## config.mk

```make
export PLATFORM = ihp-sg13g2
export DESIGN_NAME = sum_block_accumulator_flat
export DESIGN_NICKNAME = d
export VERILOG_FILES = /design/src/rtl/sum_block_accumulator_if.sv /design/src/rtl/sum_block_accumulator.sv /design/src/flat_wrapper.sv
export SDC_FILE = /design/constraint.sdc
export NUM_CORES = 1
export LEC_CHECK = 0
export ABC_AREA = 1
export BUFFER_PORTS_ARGS = -buffer_cell sg13g2_buf_2
export CORE_MARGIN = 22
export CORE_UTILIZATION = 25
export CTS_CLUSTER_DIAMETER = 60
export CTS_CLUSTER_SIZE = 8
export DETAILED_ROUTE_END_ITERATION = 7
export GPL_TIMING_DRIVEN = 0
export SETUP_SLACK_MARGIN = 0.1
export SLEW_MARGIN = 15
export SYNTH_ARGS = -nofsm -noshare
export SYNTH_HDL_FRONTEND = slang
export SYNTH_SLANG_ARGS = --single-unit
```

## constraint.sdc

```tcl
create_clock -name clk -period 2.1 [get_ports clk]
set_input_delay 0.42 -clock clk [delete_from_list [all_inputs] [get_ports clk]]
set_output_delay 0.42 -clock clk [all_outputs]
set_load 0.01 [all_outputs]
```

## src/rtl/sum_block_accumulator_if.sv

```systemverilog
// ---------------------------------------------------------------------------
// sum_block_accumulator_if
// Bundles the two valid/ready channels of the block accumulator.
//
// Handshake rule for both channels: a transfer happens on a rising clk edge
// where valid && ready are both high. A producer that raises valid keeps its
// data stable until that edge. The consumer may change ready at any time.
// The consumer never samples data while ready is low.
//
//   in_valid     upstream sum valid           (master -> slave)
//   in_ready     accumulator can take a sum   (slave  -> master)
//   in_sum       unsigned adder result        (master -> slave)
//   flush        close the current partial block, single-cycle pulse
//   out_valid    block result valid           (slave  -> master)
//   out_ready    downstream accepts result    (master -> slave)
//   out_total    saturated block total
//   out_count    samples in the block
//   out_overflow block total saturated
//   busy         samples held or result pending
// ---------------------------------------------------------------------------
interface sum_block_accumulator_if #(
    parameter int DATA_WIDTH = 8,
    parameter int ACC_WIDTH  = 16,
    parameter int CNT_WIDTH  = 3
);
    logic                  in_valid;
    logic                  in_ready;
    logic [DATA_WIDTH:0]   in_sum;
    logic                  flush;
    logic                  out_valid;
    logic                  out_ready;
    logic [ACC_WIDTH-1:0]  out_total;
    logic [CNT_WIDTH-1:0]  out_count;
    logic                  out_overflow;
    logic                  busy;

    modport master (
        output in_valid, in_sum, flush, out_ready,
        input  in_ready, out_valid, out_total, out_count, out_overflow, busy
    );

    modport slave (
        input  in_valid, in_sum, flush, out_ready,
        output in_ready, out_valid, out_total, out_count, out_overflow, busy
    );
endinterface

```

## src/rtl/sum_block_accumulator.sv

```systemverilog
// ---------------------------------------------------------------------------
// sum_block_accumulator
// Accumulates a stream of (DATA_WIDTH+1)-bit unsigned sums into blocks of
// BLOCK_LEN samples. The block total saturates at 2^ACC_WIDTH-1. A block is
// closed early by a flush pulse. Each closed block is held on the output
// channel until it is accepted.
//
//   clk          rising-edge clock
//   rst_n        asynchronous active-low reset
//   bus          slave side of sum_block_accumulator_if
//   dbg_state_o  current FSM state (0 = ACCUM, 1 = HOLD)
// ---------------------------------------------------------------------------
module sum_block_accumulator #(
    parameter int DATA_WIDTH = 8,
    parameter int BLOCK_LEN  = 4,
    parameter int ACC_WIDTH  = 16,
    parameter int CNT_WIDTH  = $clog2(BLOCK_LEN + 1)
) (
    input  logic                     clk,
    input  logic                     rst_n,
    sum_block_accumulator_if.slave   bus,
    output logic                     dbg_state_o
);

    typedef enum logic {
        ACCUM = 1'b0,
        HOLD  = 1'b1
    } state_t;

    state_t                state_q;
    logic [ACC_WIDTH-1:0]  acc_q,   acc_d;
    logic [CNT_WIDTH-1:0]  count_q, count_d;
    logic                  ovf_q,   ovf_d;
    logic [ACC_WIDTH-1:0]  total_q;
    logic [CNT_WIDTH-1:0]  ocount_q;
    logic                  oovf_q;

    logic [ACC_WIDTH:0]    sum_ext;
    logic                  accept;
    logic                  close;

    // Next-state datapath for the ACCUM state. The sum is formed one bit
    // wider than the accumulator so the carry-out flags saturation.
    always_comb begin
        sum_ext = {1'b0, acc_q} + {{(ACC_WIDTH - DATA_WIDTH){1'b0}}, bus.in_sum};
        accept  = bus.in_valid && (state_q == ACCUM);
        acc_d   = acc_q;
        count_d = count_q;
        ovf_d   = ovf_q;
        if (accept) begin
            if (sum_ext[ACC_WIDTH]) begin
                acc_d = '1;
                ovf_d = 1'b1;
            end else begin
                acc_d = sum_ext[ACC_WIDTH-1:0];
            end
            count_d = count_q + CNT_WIDTH'(1);
        end
        // Close on a full block, or on flush when the block would not be
        // empty (a sample accepted on the flush edge counts).
        close = (state_q == ACCUM) &&
                ((accept && (count_d == CNT_WIDTH'(BLOCK_LEN))) ||
                 (bus.flush && ((count_q != '0) || accept)));
    end

    always_ff @(posedge clk or negedge rst_n) begin
        if (!rst_n) begin
            state_q  <= ACCUM;
            acc_q    <= '0;
            count_q  <= '0;
            ovf_q    <= 1'b0;
            total_q  <= '0;
            ocount_q <= '0;
            oovf_q   <= 1'b0;
        end else begin
            case (state_q)
                ACCUM: begin
                    acc_q   <= acc_d;
                    count_q <= count_d;
                    ovf_q   <= ovf_d;
                    if (close) begin
                        state_q  <= HOLD;
                        total_q  <= acc_d;
                        ocount_q <= count_d;
                        oovf_q   <= ovf_d;
                    end
                end
                HOLD: begin
                    // Output fields keep their values after the hand-off;
                    // only the working block is cleared.
                    if (bus.out_ready) begin
                        state_q <= ACCUM;
                        acc_q   <= '0;
                        count_q <= '0;
                        ovf_q   <= 1'b0;
                    end
                end
                default: state_q <= ACCUM;
            endcase
        end
    end

    assign bus.in_ready     = (state_q == ACCUM);
    assign bus.out_valid    = (state_q == HOLD);
    assign bus.out_total    = total_q;
    assign bus.out_count    = ocount_q;
    assign bus.out_overflow = oovf_q;
    assign bus.busy         = (count_q != '0) || (state_q == HOLD);
    assign dbg_state_o      = (state_q == HOLD);

endmodule

```

## src/flat_wrapper.sv

```systemverilog
// flat-port wrapper written by rule: the top's interface ports become plain ports
module sum_block_accumulator_flat 
#(
    parameter int DATA_WIDTH = 8,
    parameter int BLOCK_LEN  = 4,
    parameter int ACC_WIDTH  = 16,
    parameter int CNT_WIDTH  = $clog2(BLOCK_LEN + 1)
)
  (clk, rst_n, dbg_state_o, bus_in_valid, bus_in_sum, bus_flush, bus_out_ready, bus_in_ready, bus_out_valid, bus_out_total, bus_out_count, bus_out_overflow, bus_busy);
  sum_block_accumulator_if #(.DATA_WIDTH(DATA_WIDTH), .ACC_WIDTH(ACC_WIDTH), .CNT_WIDTH(CNT_WIDTH)) bus_i ();
  input  logic clk;
  input  logic rst_n;
  output logic dbg_state_o;
  input wire logic [$bits(bus_i.in_valid)-1:0] bus_in_valid;
  input wire logic [$bits(bus_i.in_sum)-1:0] bus_in_sum;
  input wire logic [$bits(bus_i.flush)-1:0] bus_flush;
  input wire logic [$bits(bus_i.out_ready)-1:0] bus_out_ready;
  output wire logic [$bits(bus_i.in_ready)-1:0] bus_in_ready;
  output wire logic [$bits(bus_i.out_valid)-1:0] bus_out_valid;
  output wire logic [$bits(bus_i.out_total)-1:0] bus_out_total;
  output wire logic [$bits(bus_i.out_count)-1:0] bus_out_count;
  output wire logic [$bits(bus_i.out_overflow)-1:0] bus_out_overflow;
  output wire logic [$bits(bus_i.busy)-1:0] bus_busy;
  assign bus_i.in_valid = bus_in_valid;
  assign bus_i.in_sum = bus_in_sum;
  assign bus_i.flush = bus_flush;
  assign bus_i.out_ready = bus_out_ready;
  assign bus_in_ready = bus_i.in_ready;
  assign bus_out_valid = bus_i.out_valid;
  assign bus_out_total = bus_i.out_total;
  assign bus_out_count = bus_i.out_count;
  assign bus_out_overflow = bus_i.out_overflow;
  assign bus_busy = bus_i.busy;
  sum_block_accumulator #(.DATA_WIDTH(DATA_WIDTH), .BLOCK_LEN(BLOCK_LEN), .ACC_WIDTH(ACC_WIDTH), .CNT_WIDTH(CNT_WIDTH)) u_core (.clk(clk), .rst_n(rst_n), .bus(bus_i), .dbg_state_o(dbg_state_o));
endmodule
```

==> summary.md, run 1 <==
| Metric | Value |
|---|---|
| Number of routed nets with antenna violations | 0 |
| Leakage | 0.721 uW |
| Max-cap violations | 0 |
| Final max-slew violation count | 0 |
| Max-fanout violation count | 0 |
| Ys Warns | 1 |
| Register area | 0.00201 mm^2 |
| Share of cells above drive strength 1 | 17.8% |
| Worst skew pair latency | 220 ps |
| Die H | 172 um |
| Critical Path AT | 1850 ps |
| Net count after synthesis | 296 |
| Die area | 0.0295 mm^2 |
| Actual slew at the worst max-slew pin | 252 ps |
| Worst Setup Start Kind | flip-flop |
| Total number of vias | 1969 |
| Hold Violations, Final | 0 |
| Area Growth Syn to Fin | 14.9% |
| Required time of the worst setup path | 2190 ps |
| Clk slew on worst S/H paths | 50 ps |
| Initial antenna violation count | 0 |
| RSZ-0062 raised after global routing | false |
| HPWL Detailed | 6660 um |
| CTS root buf | buf_4 |
| Fillers | 1081 |
| CTS tree | done |
| Syn Area/Cell | 14.5 um^2 |
| GP Congestion | 0.470 |
| Util after Layout | 29.5% |
| Critical path class | reg -> reg |
| Die X | 172 um |
| ANT cells | 0 |
| Syn Std Cell Area | 0.00409 mm^2 |
| Vias per cell | 5.64 |
| Ranking of synthesized cells by area | dfrbpq_1, nand2_1, o21ai_1 |
| # DRC | 0 |
| Worst Hold Class | reg -> reg |
| P per Cell Area | 608 mW/mm^2 |
| Crit-path max FO | 8 |
| Clock sinks | 41 |
| # hold bufs at CTS | 0 |
| Global Route Usage Sum | 4.05% |
| Post-Route WL | 8420 um |
| DRT Pass-1 Iters | 4 |
| Register area share after synthesis | 49.2% |
| Site Rows | 33 |
| Fin crit period | 1750 ps |
| # IOs | 38 |
| Setup violators final | 0 |
| Commonest non-fill, non-tap cells in the layout | nand2_1, inv_1, buf_2, dfrbpq_1, o21ai_1 |
| Cells after Synth | 282 |
| Vias in the first global route | 1936 |
| Final period util | 83.5% |
| #FFs+latches synth | 41 |
| WL/cell | 24.1 um |
| Max Clock Skew | 3.92 ps |
| Area of the multi-input gates | 0.00177 mm^2 |
| Fmax | 570 MHz |
| Tapcells | 0 |
| Layout Nets | 358 |
| Setup Total Neg Slack | 0 ps |
| Largest net degree at the start of global routing | 9 |
| Total grt overflow | 0 |
| CTS H-tree lvls | 3 |
| Most common cell after layout, fill and taps aside | nand2_1 |
| Post-synth cell types | 22 |
| PortBufs | 37 |
| Peak VDD IR | 3290 uV |
| First-pass GRT wire length | 12900 um |
| Starting density of the core | 25.7% |
| CP Capture Type | flip-flop |
| Clock Tree Buf Depth | 2 |
| Status | finished, final reports clean |
| Yosys top cell by area | dfrbpq_1 |
| Core area | 0.0159 mm^2 |
| Initial DRC count | 127 |
| Relative slew slack | 90.0% |
| Area share of the largest cell type after synthesis | 49.2% |
| Num CTS Buffers | 9 |
worst max-delay path, cell delays in order, from the launching register on:
cell	delay, ps
dfrbpq_1	220
inv_1	110
nand2_1	140
nor2_1	120
nand2_1	110
o21ai_1	130
nand2_2	140
inv_1	130
buf_2	130
buf_1	200
nand3_1	150
o21ai_1	60
synth_stat cells:
cell	instances
nand2_1	74
dfrbpq_1	41
inv_1	39
o21ai_1	33
nand3_1	29
xnor2_1	13
nand2_2	7
nor2_1	7
a21oi_1	5
mux2_1	5
nand2b_1	5
buf_2	4
xor2_1	4
buf_1	3
buf_4	3
nor3_1	3
nand4_1	2
a21o_1	1
a21oi_2	1
a22oi_1	1
and2_1	1
nand3b_1	1
state kept, by name (all words and copies together), names as in the netlist:
signal                   flops
u_core.acc_q                16
u_core.bus.out_count         3
u_core.bus.out_overflow      1
u_core.bus.out_total        16
u_core.bus.out_valid         1
u_core.count_q               3
u_core.ovf_q                 1
timing repair:
action,CTS,global route
endpoints found under the setup margin,0,3
setup buffers,0,0
endpoints found under the hold margin,0,0
gates resized for setup,0,1
where the power goes:
group	switching, uW	total, uW	internal (uW)
combinational	587	999	413
clock	190	359	168
sequential	90.3	1500	1410
total	868	2860	1990
path summary, 6_finish.rpt:
kind / startpoint / to / slack [ps] / cells after the start
max in group asynchronous: rst_n / u_core.acc_q[6] / 1150 / 3
min reg2reg: u_core.bus.out_total[12] / u_core.bus.out_total[12] / 290 / 2
min: u_core.bus.out_total[12] / u_core.bus.out_total[12] / 290 / 2
max: u_core.bus.out_valid / u_core.bus.out_total[2] / 350 / 11
max reg2reg: u_core.bus.out_valid / u_core.bus.out_total[2] / 350 / 11
min in group asynchronous: rst_n / u_core.bus.out_total[8] / 370 / 1
metal layers:
metal   up-vias  wire length (um)  global-route usage [%]  share of wire [%]
Metal2      836              4480                    11.5                 53
Metal4        3               633                       0                7.5
Metal3       67              3270                    5.45                 39
Metal5        -                37                       0               0.44
Metal1     1063                 -                       -                  -
through the flow:
| step | instance area [um^2] | total power, uW | hold WS [ps] | setup WS [ps] | cells |
|---|---|---|---|---|---|
| floorplan | 4090 | 2170 | 268 | 481 | 282 |
| global placement | 4420 | 2460 | 281 | 198 | 319 |
| detailed placement | 4520 | 2530 | 281 | 140 | 333 |
| CTS | 4690 | 2900 | 295 | 265 | 349 |
| global route | 4700 | 3050 | 308 | 129 | 349 |
| finish | 4700 | 2860 | 295 | 347 | 349 |
cell families after synthesis:
family,synth area share (%)
multiplexers,2.22
buffers and inverters,7.68
AND/OR/NAND/NOR,25.5
XOR/XNOR,6.04
flip-flops,49.2
AO/OA/AOI/OAI,9.37
area by class of cell:
type / instances / area share [%]
inverters: 39 / 4.52
clock buffers: 9 / 2.78
clock inverters: 7 / 0.811
plain buffers: 10 / 2.16
flip-flops and latches: 41 / 42.8
multi-input cells: 192 / 37.6
repair buffers: 51 / 9.31
No activity file was read; power rests on OpenSTA's default activity.
==> run 2, diff against run 1 <==
Clock period 2.1 ns to 1.8 ns, I/O delays scaled along.
==> run 2 against run 1 <==
Effect of this change:
- via count up 2.8%
- die area unchanged
- first-iteration DRC count shrank 13%
- largest cell class unchanged
- critical path type is now in -> reg
- highest routed layer unchanged
- sequential share of layout area is 0.89 points lower
- setup slack lost 110 ps
==> summary.md, run 2 (synthesis gave the netlist of run 1 again) <==
| Metric | Value |
|---|---|
| Fmax | 639 MHz |
| Critical Path AT | 1670 ps (-180 ps) |
| Core area | 0.0159 mm^2 (unchanged) |
| CP Capture Type | flip-flop |
| Peak VDD IR | 4770 uV (+45%) |
| Actual slew at the worst max-slew pin | 246 ps (-5.55 ps) |
| Relative slew slack | 90.2% (+0.22 points) |
| HPWL Detailed | 6660 um (unchanged) |
| Total grt overflow | 0 (unchanged) |
| WL/cell | 23.8 um (-1.4%) |
| Vias in the first global route | 1936 (unchanged) |
| Clock Tree Buf Depth | 2 (unchanged) |
| Die X | 172 um (unchanged) |
| Initial DRC count | 111 (-13%) |
| Vias per cell | 5.62 (-0.35%) |
| Num CTS Buffers | 9 (unchanged) |
| Global Route Usage Sum | 4.05% (unchanged) |
| Register area | 0.00201 mm^2 (+0.18%) |
| Total number of vias | 2024 (+2.8%) |
| Final max-slew violation count | 0 (unchanged) |
| Max Clock Skew | 4.08 ps (+0.165 ps) |
| Commonest non-fill, non-tap cells in the layout | nand2_1, inv_1, buf_2, dfrbpq_1, o21ai_1 |
| Worst Hold Class | reg -> reg |
| Tapcells | 0 (unchanged) |
| Status | finished, final reports clean |
| Die area | 0.0295 mm^2 (unchanged) |
| Layout Nets | 369 (+3.1%) |
| # DRC | 0 (unchanged) |
| Site Rows | 33 (unchanged) |
| Post-Route WL | 8560 um (+1.7%) |
| Leakage | 0.714 uW (-0.91%) |
| Most common cell after layout, fill and taps aside | nand2_1 |
| Fillers | 1083 (+0.19%) |
| CTS H-tree lvls | 3 (unchanged) |
| ANT cells | 0 (unchanged) |
| Crit-path max FO | 8 (unchanged) |
| CTS tree | done |
| Max-cap violations | 0 (unchanged) |
| Setup violators final | 0 (unchanged) |
| Final period util | 87.0% |
| Share of cells above drive strength 1 | 20.0% (+2.2 points) |
| Clk slew on worst S/H paths | 40 ps (about the same) |
| Critical path class | in -> reg |
| # IOs | 38 (unchanged) |
| Initial antenna violation count | 0 (unchanged) |
| Largest net degree at the start of global routing | 9 (unchanged) |
| P per Cell Area | 707 mW/mm^2 (+16%) |
| DRT Pass-1 Iters | 4 (unchanged) |
| Area of the multi-input gates | 0.00179 mm^2 (+1.2%) |
| Worst skew pair latency | 230 ps (about the same) |
| Worst Setup Start Kind | primary input |
| Max-fanout violation count | 0 (unchanged) |
| Util after Layout | 30.2% (+0.68 points) |
| Clock sinks | 41 (unchanged) |
| Required time of the worst setup path | 1910 ps (-280 ps) |
| Hold Violations, Final | 0 (unchanged) |
| Starting density of the core | 25.7% (unchanged) |
| CTS root buf | buf_4 |
| First-pass GRT wire length | 12900 um (unchanged) |
| Fin crit period | 1570 ps |
| GP Congestion | 0.470 (unchanged) |
| Setup Total Neg Slack | 0 ps (unchanged) |
| RSZ-0062 raised after global routing | true |
| Area Growth Syn to Fin | 17.6% |
| PortBufs | 37 (unchanged) |
| Die H | 172 um (unchanged) |
| Number of routed nets with antenna violations | 0 (unchanged) |
| # hold bufs at CTS | 0 (unchanged) |
run 2: cell types whose count changed in the layout (fill, tap and decap cells not counted), sizes merged:
cell	delta
buf	+11
run 2: worst max-delay path: stages:
cell and delay [ps]:
buf_2 60, nand2_2 50, o21ai_1 110, nand2_1 90, nand2_2 50, nand2_2 50
nand2_2 50, nand2_2 60, nand2_2 40, nand3_1 90, nand2_1 70, nand2_2 80
a21oi_2 130, nand3_1 90, buf_4 120, o21ai_1 60, nand2_1 70, nand2_1 40
run 2: final timing paths:
path / depth (start not counted) / from / slack [ps] / end
worst max-delay path: 18 / bus_in_sum[0] / 230 / u_core.acc_q[13]
worst min-delay path: 2 / u_core.bus.out_total[12] / 290 / u_core.bus.out_total[12]
worst max register to register: 17 / u_core.acc_q[1] / 240 / u_core.acc_q[13]
worst min register to register: 2 / u_core.bus.out_total[12] / 290 / u_core.bus.out_total[12]
max in group asynchronous: 3 / rst_n / 910 / u_core.acc_q[1]
min in group asynchronous: 1 / rst_n / 320 / u_core.bus.out_total[8]
run 2: where the power goes:
| part | internal, uW | switching [uW] |
|---|---|---|
| Clock | 196 | 224 |
| Combinational | 515 | 710 |
| Sequential | 1640 | 106 |
| Total | 2360 | 1040 |
run 2: cell type report:
cell class / instances / area share [%]
Clock buffer: 9 / 2.72
Buffer: 10 / 2.11
Inverter: 39 / 4.46
Timing Repair Buffer: 62 / 10.8
Multi-Input combinational cell: 192 / 37.2
Sequential cell: 41 / 41.9
Clock inverter: 7 / 0.793
run 2: stage by stage:
step,setup WS [ps],instances,hold WS [ps],area (um^2),total power (uW)
after floorplan,241,282,268,4090,2530
after global placement,-41.7,319,281,4420,2870
after detailed placement,-99.7,333,281,4520,2950
after CTS,104,349,295,4700,3380
after global routing,89.9,360,299,4800,3620
final,234,360,295,4800,3400
run 2: routing by layer:
layer   vias to the layer above  routed length (um)  track usage, %  share of wire [%]
Metal5                        -                  37               0               0.43
Metal1                     1084                   -               -                  -
Metal3                       66                3310            5.45                 39
Metal4                        3                 510               0                6.0
Metal2                      871                4710            11.5                 55
run 2: what timing repair did:
item	CTS	global route
pin swaps	0	7
endpoints found under the hold margin	0	0
resized for setup	2	9
setup endpoints to repair	10	34
setup buffers	0	11
==> run 3, diff against run 2 <==
Clock period 1.8 ns to 1.39 ns, I/O delays scaled along.
==> run 3 against run 2 <==
Effect of this change:
- the flow now finishes with violations (negative setup slack)
- clock skew rose by 1.6 ps
- clock-buffer cell count unchanged
- cell count is 4.4% higher
- non-clock buffer count is 16 higher
- largest power group unchanged
- global-route usage rose by 0.34 points
- utilization grew 1.7 points
- combinational power increased by 49%
==> summary.md, run 3 (synthesis gave the netlist of run 1 again) <==
| Metric | Value |
|---|---|
| Max Clock Skew | 5.72 ps (+1.63 ps) |
| WL/cell | 24.8 um (+4.3%) |
| Final period util | 117% |
| Setup violators final | 34 (+34) |
| Max-cap violations | 0 (unchanged) |
| Site Rows | 33 (unchanged) |
| Total number of vias | 2138 (+5.6%) |
| Die H | 172 um (unchanged) |
| # hold bufs at CTS | 0 (unchanged) |
| Crit path cell chain | nand2_2, o21ai_1, nand2_1, nand2_2, nand2_2, nand2_2, buf_1, buf_1, buf_1, buf_1, buf_1, buf_1, buf_2, buf_2, buf_2, xnor2_1, nand3_1, nand3_1, o21ai_1 |
| Hold Violations, Final | 0 (unchanged) |
| Area Growth Syn to Fin | 24.2% |
| Failing checks | negative setup slack |
| Number of routed nets with antenna violations | 0 (unchanged) |
| Fillers | 1084 (+0.092%) |
| Stages on worst setup path | 19 (+1) |
| Commonest non-fill, non-tap cells in the layout | nand2_1, buf_2, inv_1, dfrbpq_1, o21ai_1 |
| Initial antenna violation count | 0 (unchanged) |
| GP Congestion | 0.481 (+2.3%) |
| # DRC | 0 (unchanged) |
| Most common cell after layout, fill and taps aside | nand2_1 |
| Num CTS Buffers | 9 (unchanged) |
| Clock Tree Buf Depth | 2 (unchanged) |
| Global Route Usage Sum | 4.39% (+0.34 points) |
| Final Non-Filler Cells | 376 (+4.4%) |
| Delay-heaviest family, CP | buffers and inverters |
| Starting density of the core | 25.7% (unchanged) |
| CP Capture Type | flip-flop |
| Required time of the worst setup path | 1500 ps (-410 ps) |
| # IOs | 38 (unchanged) |
| Clk slew on worst S/H paths | 50 ps (about the same) |
| Slowest-stage cell, CP | dfrbpq_2 |
| Hold WS | 259 ps (-36.1 ps) |
| Share of cells above drive strength 1 | 27.9% (+7.9 points) |
| Leakage | 0.699 uW (-2.2%) |
| Peak VDD IR | 7160 uV (+50%) |
| Worst Hold Class | in -> async |
| Final max-slew violation count | 0 (unchanged) |
| HPWL Detailed | 6950 um (+4.4%) |
| Total grt overflow | 0 (unchanged) |
| Largest net degree at the start of global routing | 9 (unchanged) |
| CTS H-tree lvls | 3 (unchanged) |
| Vias per cell | 5.69 (+1.1%) |
| Relative slew slack | 89.4% (-0.76 points) |
| Crit path from | u_core.acc_q[0] |
| PortBufs | 37 (unchanged) |
| Core area | 0.0159 mm^2 (unchanged) |
| Max-fanout violation count | 0 (unchanged) |
| Worst r2r path cells | 19 (+2) |
| Critical Path AT | 1740 ps (+70 ps) |
| Die area | 0.0295 mm^2 (unchanged) |
| Fin crit period | 1630 ps |
| Crit Reg-Reg Startpoint | u_core.acc_q[0] |
| Worst Setup Start Kind | flip-flop |
| Metal3 WL post-DR | 3750 um (+13%) |
| Final worst slack | -242 ps (-476 ps) |
| CTS root buf | buf_4 |
| Cell mode on critical path | buf_1 |
| Critical path class | reg -> reg |
| Actual slew at the worst max-slew pin | 265 ps (+19.2 ps) |
| Tapcells | 0 (unchanged) |
| Finished Cell Area | 0.00507 mm^2 (+5.6%) |
| Post-Route WL | 9330 um (+9.0%) |
| Layout Nets | 385 (+4.3%) |
| Worst skew pair latency | 230 ps (about the same) |
| Crit-path max FO | 2 (-6) |
| Dpl cells | 333 (unchanged) |
| DP Area | 0.00452 mm^2 (unchanged) |
| Fmax | 613 MHz |
| Util after Layout | 31.9% (+1.7 points) |
| Buffers & Inverters on Critical Path | 9 (+7) |
| Tot Pwr | 4630 uW (+36%) |
| Routed Metal2 length | 5250 um (+11%) |
| RSZ-0062 raised after global routing | true |
| Slowest Stage Delay on Critical Path | 190 ps (+60 ps) |
| Initial DRC count | 130 (+17%) |
| Metal4 wire len | 334 um (-35%) |
| First-pass GRT wire length | 14100 um (+9.6%) |
| Vias in the first global route | 2098 (+8.4%) |
| P per Cell Area | 912 mW/mm^2 (+29%) |
| Status | finished with violations |
| ANT cells | 0 (unchanged) |
| DRT Pass-1 Iters | 4 (unchanged) |
| Clock sinks | 41 (unchanged) |
| CTS tree | done |
| Die X | 172 um (unchanged) |
-- run 3: cell types whose count changed in the layout (fill, tap and decap cells not counted), sizes merged --
| cell | before | now |
|---|---|---|
| buf | 81 | 97 |
-- run 3: final cells by class --
| class | count | area [um^2] | share of cell area, % |
|---|---|---|---|
| Timing Repair Buffer | 78 | 686 | 13.5 |
| Sequential cell | 41 | 2010 | 39.7 |
| Buffer | 10 | 125 | 2.47 |
| Clock inverter | 7 | 38.1 | 0.751 |
| Multi-Input combinational cell | 192 | 1860 | 36.7 |
| Clock buffer | 9 | 131 | 2.58 |
| Inverter | 39 | 220 | 4.33 |
-- run 3: final timing paths --
path                                                 end  slack [ps]
worst max-delay path                     u_core.acc_q[4]        -240
worst min-delay path             u_core.bus.out_total[8]         260
worst max register to register           u_core.acc_q[4]        -240
worst min register to register  u_core.bus.out_total[12]         300
max in group asynchronous                u_core.acc_q[1]         560
min in group clk                            u_core.ovf_q         290
-- run 3: per-layer routing --
| metal | part of all wire, % | vias up | global-route usage [%] |
|---|---|---|---|
| Metal1 | - | 1124 | - |
| Metal5 | 0 | - | 0 |
| Metal3 | 40 | 59 | 6.35 |
| Metal2 | 56 | 955 | 11.9 |
| Metal4 | 3.6 | 0 | 0 |
-- run 3: per-stage QoR --
stage                     setup WS (ps)  setup TNS [ps]
after floorplan                   -79.8           -2080
after global placement             -373          -10480
after detailed placement           -635          -15140
after CTS                          -201           -5780
after global routing               -382          -11050
final                              -242           -6100
-- run 3: report_power, final --
group | internal [uW] | switching (uW) | total (uW)
Clock | 253 | 279 | 532
Sequential | 2130 | 137 | 2270
Combinational | 802 | 1020 | 1830
Total | 3190 | 1440 | 4630
-- run 3: worst register-to-register path: stages, from the launching register on --
cell and delay, ps:
dfrbpq_2 190, nand2_2 50, o21ai_1 120, nand2_1 100
nand2_2 50, nand2_2 50, nand2_2 50, buf_1 70
buf_1 70, buf_1 60, buf_1 60, buf_1 60
buf_1 60, buf_2 70, buf_2 70, buf_2 70
xnor2_1 80, nand3_1 110, nand3_1 60, o21ai_1 60
-- run 3: repair_timing --
action / 4_1_cts / 5_1_grt
pin swaps: 11 / 13
setup endpoints to repair: 40 / 39
setup buffers: 17 / 10
hold endpoints to repair: 0 / 0
gates resized for setup: 24 / 27
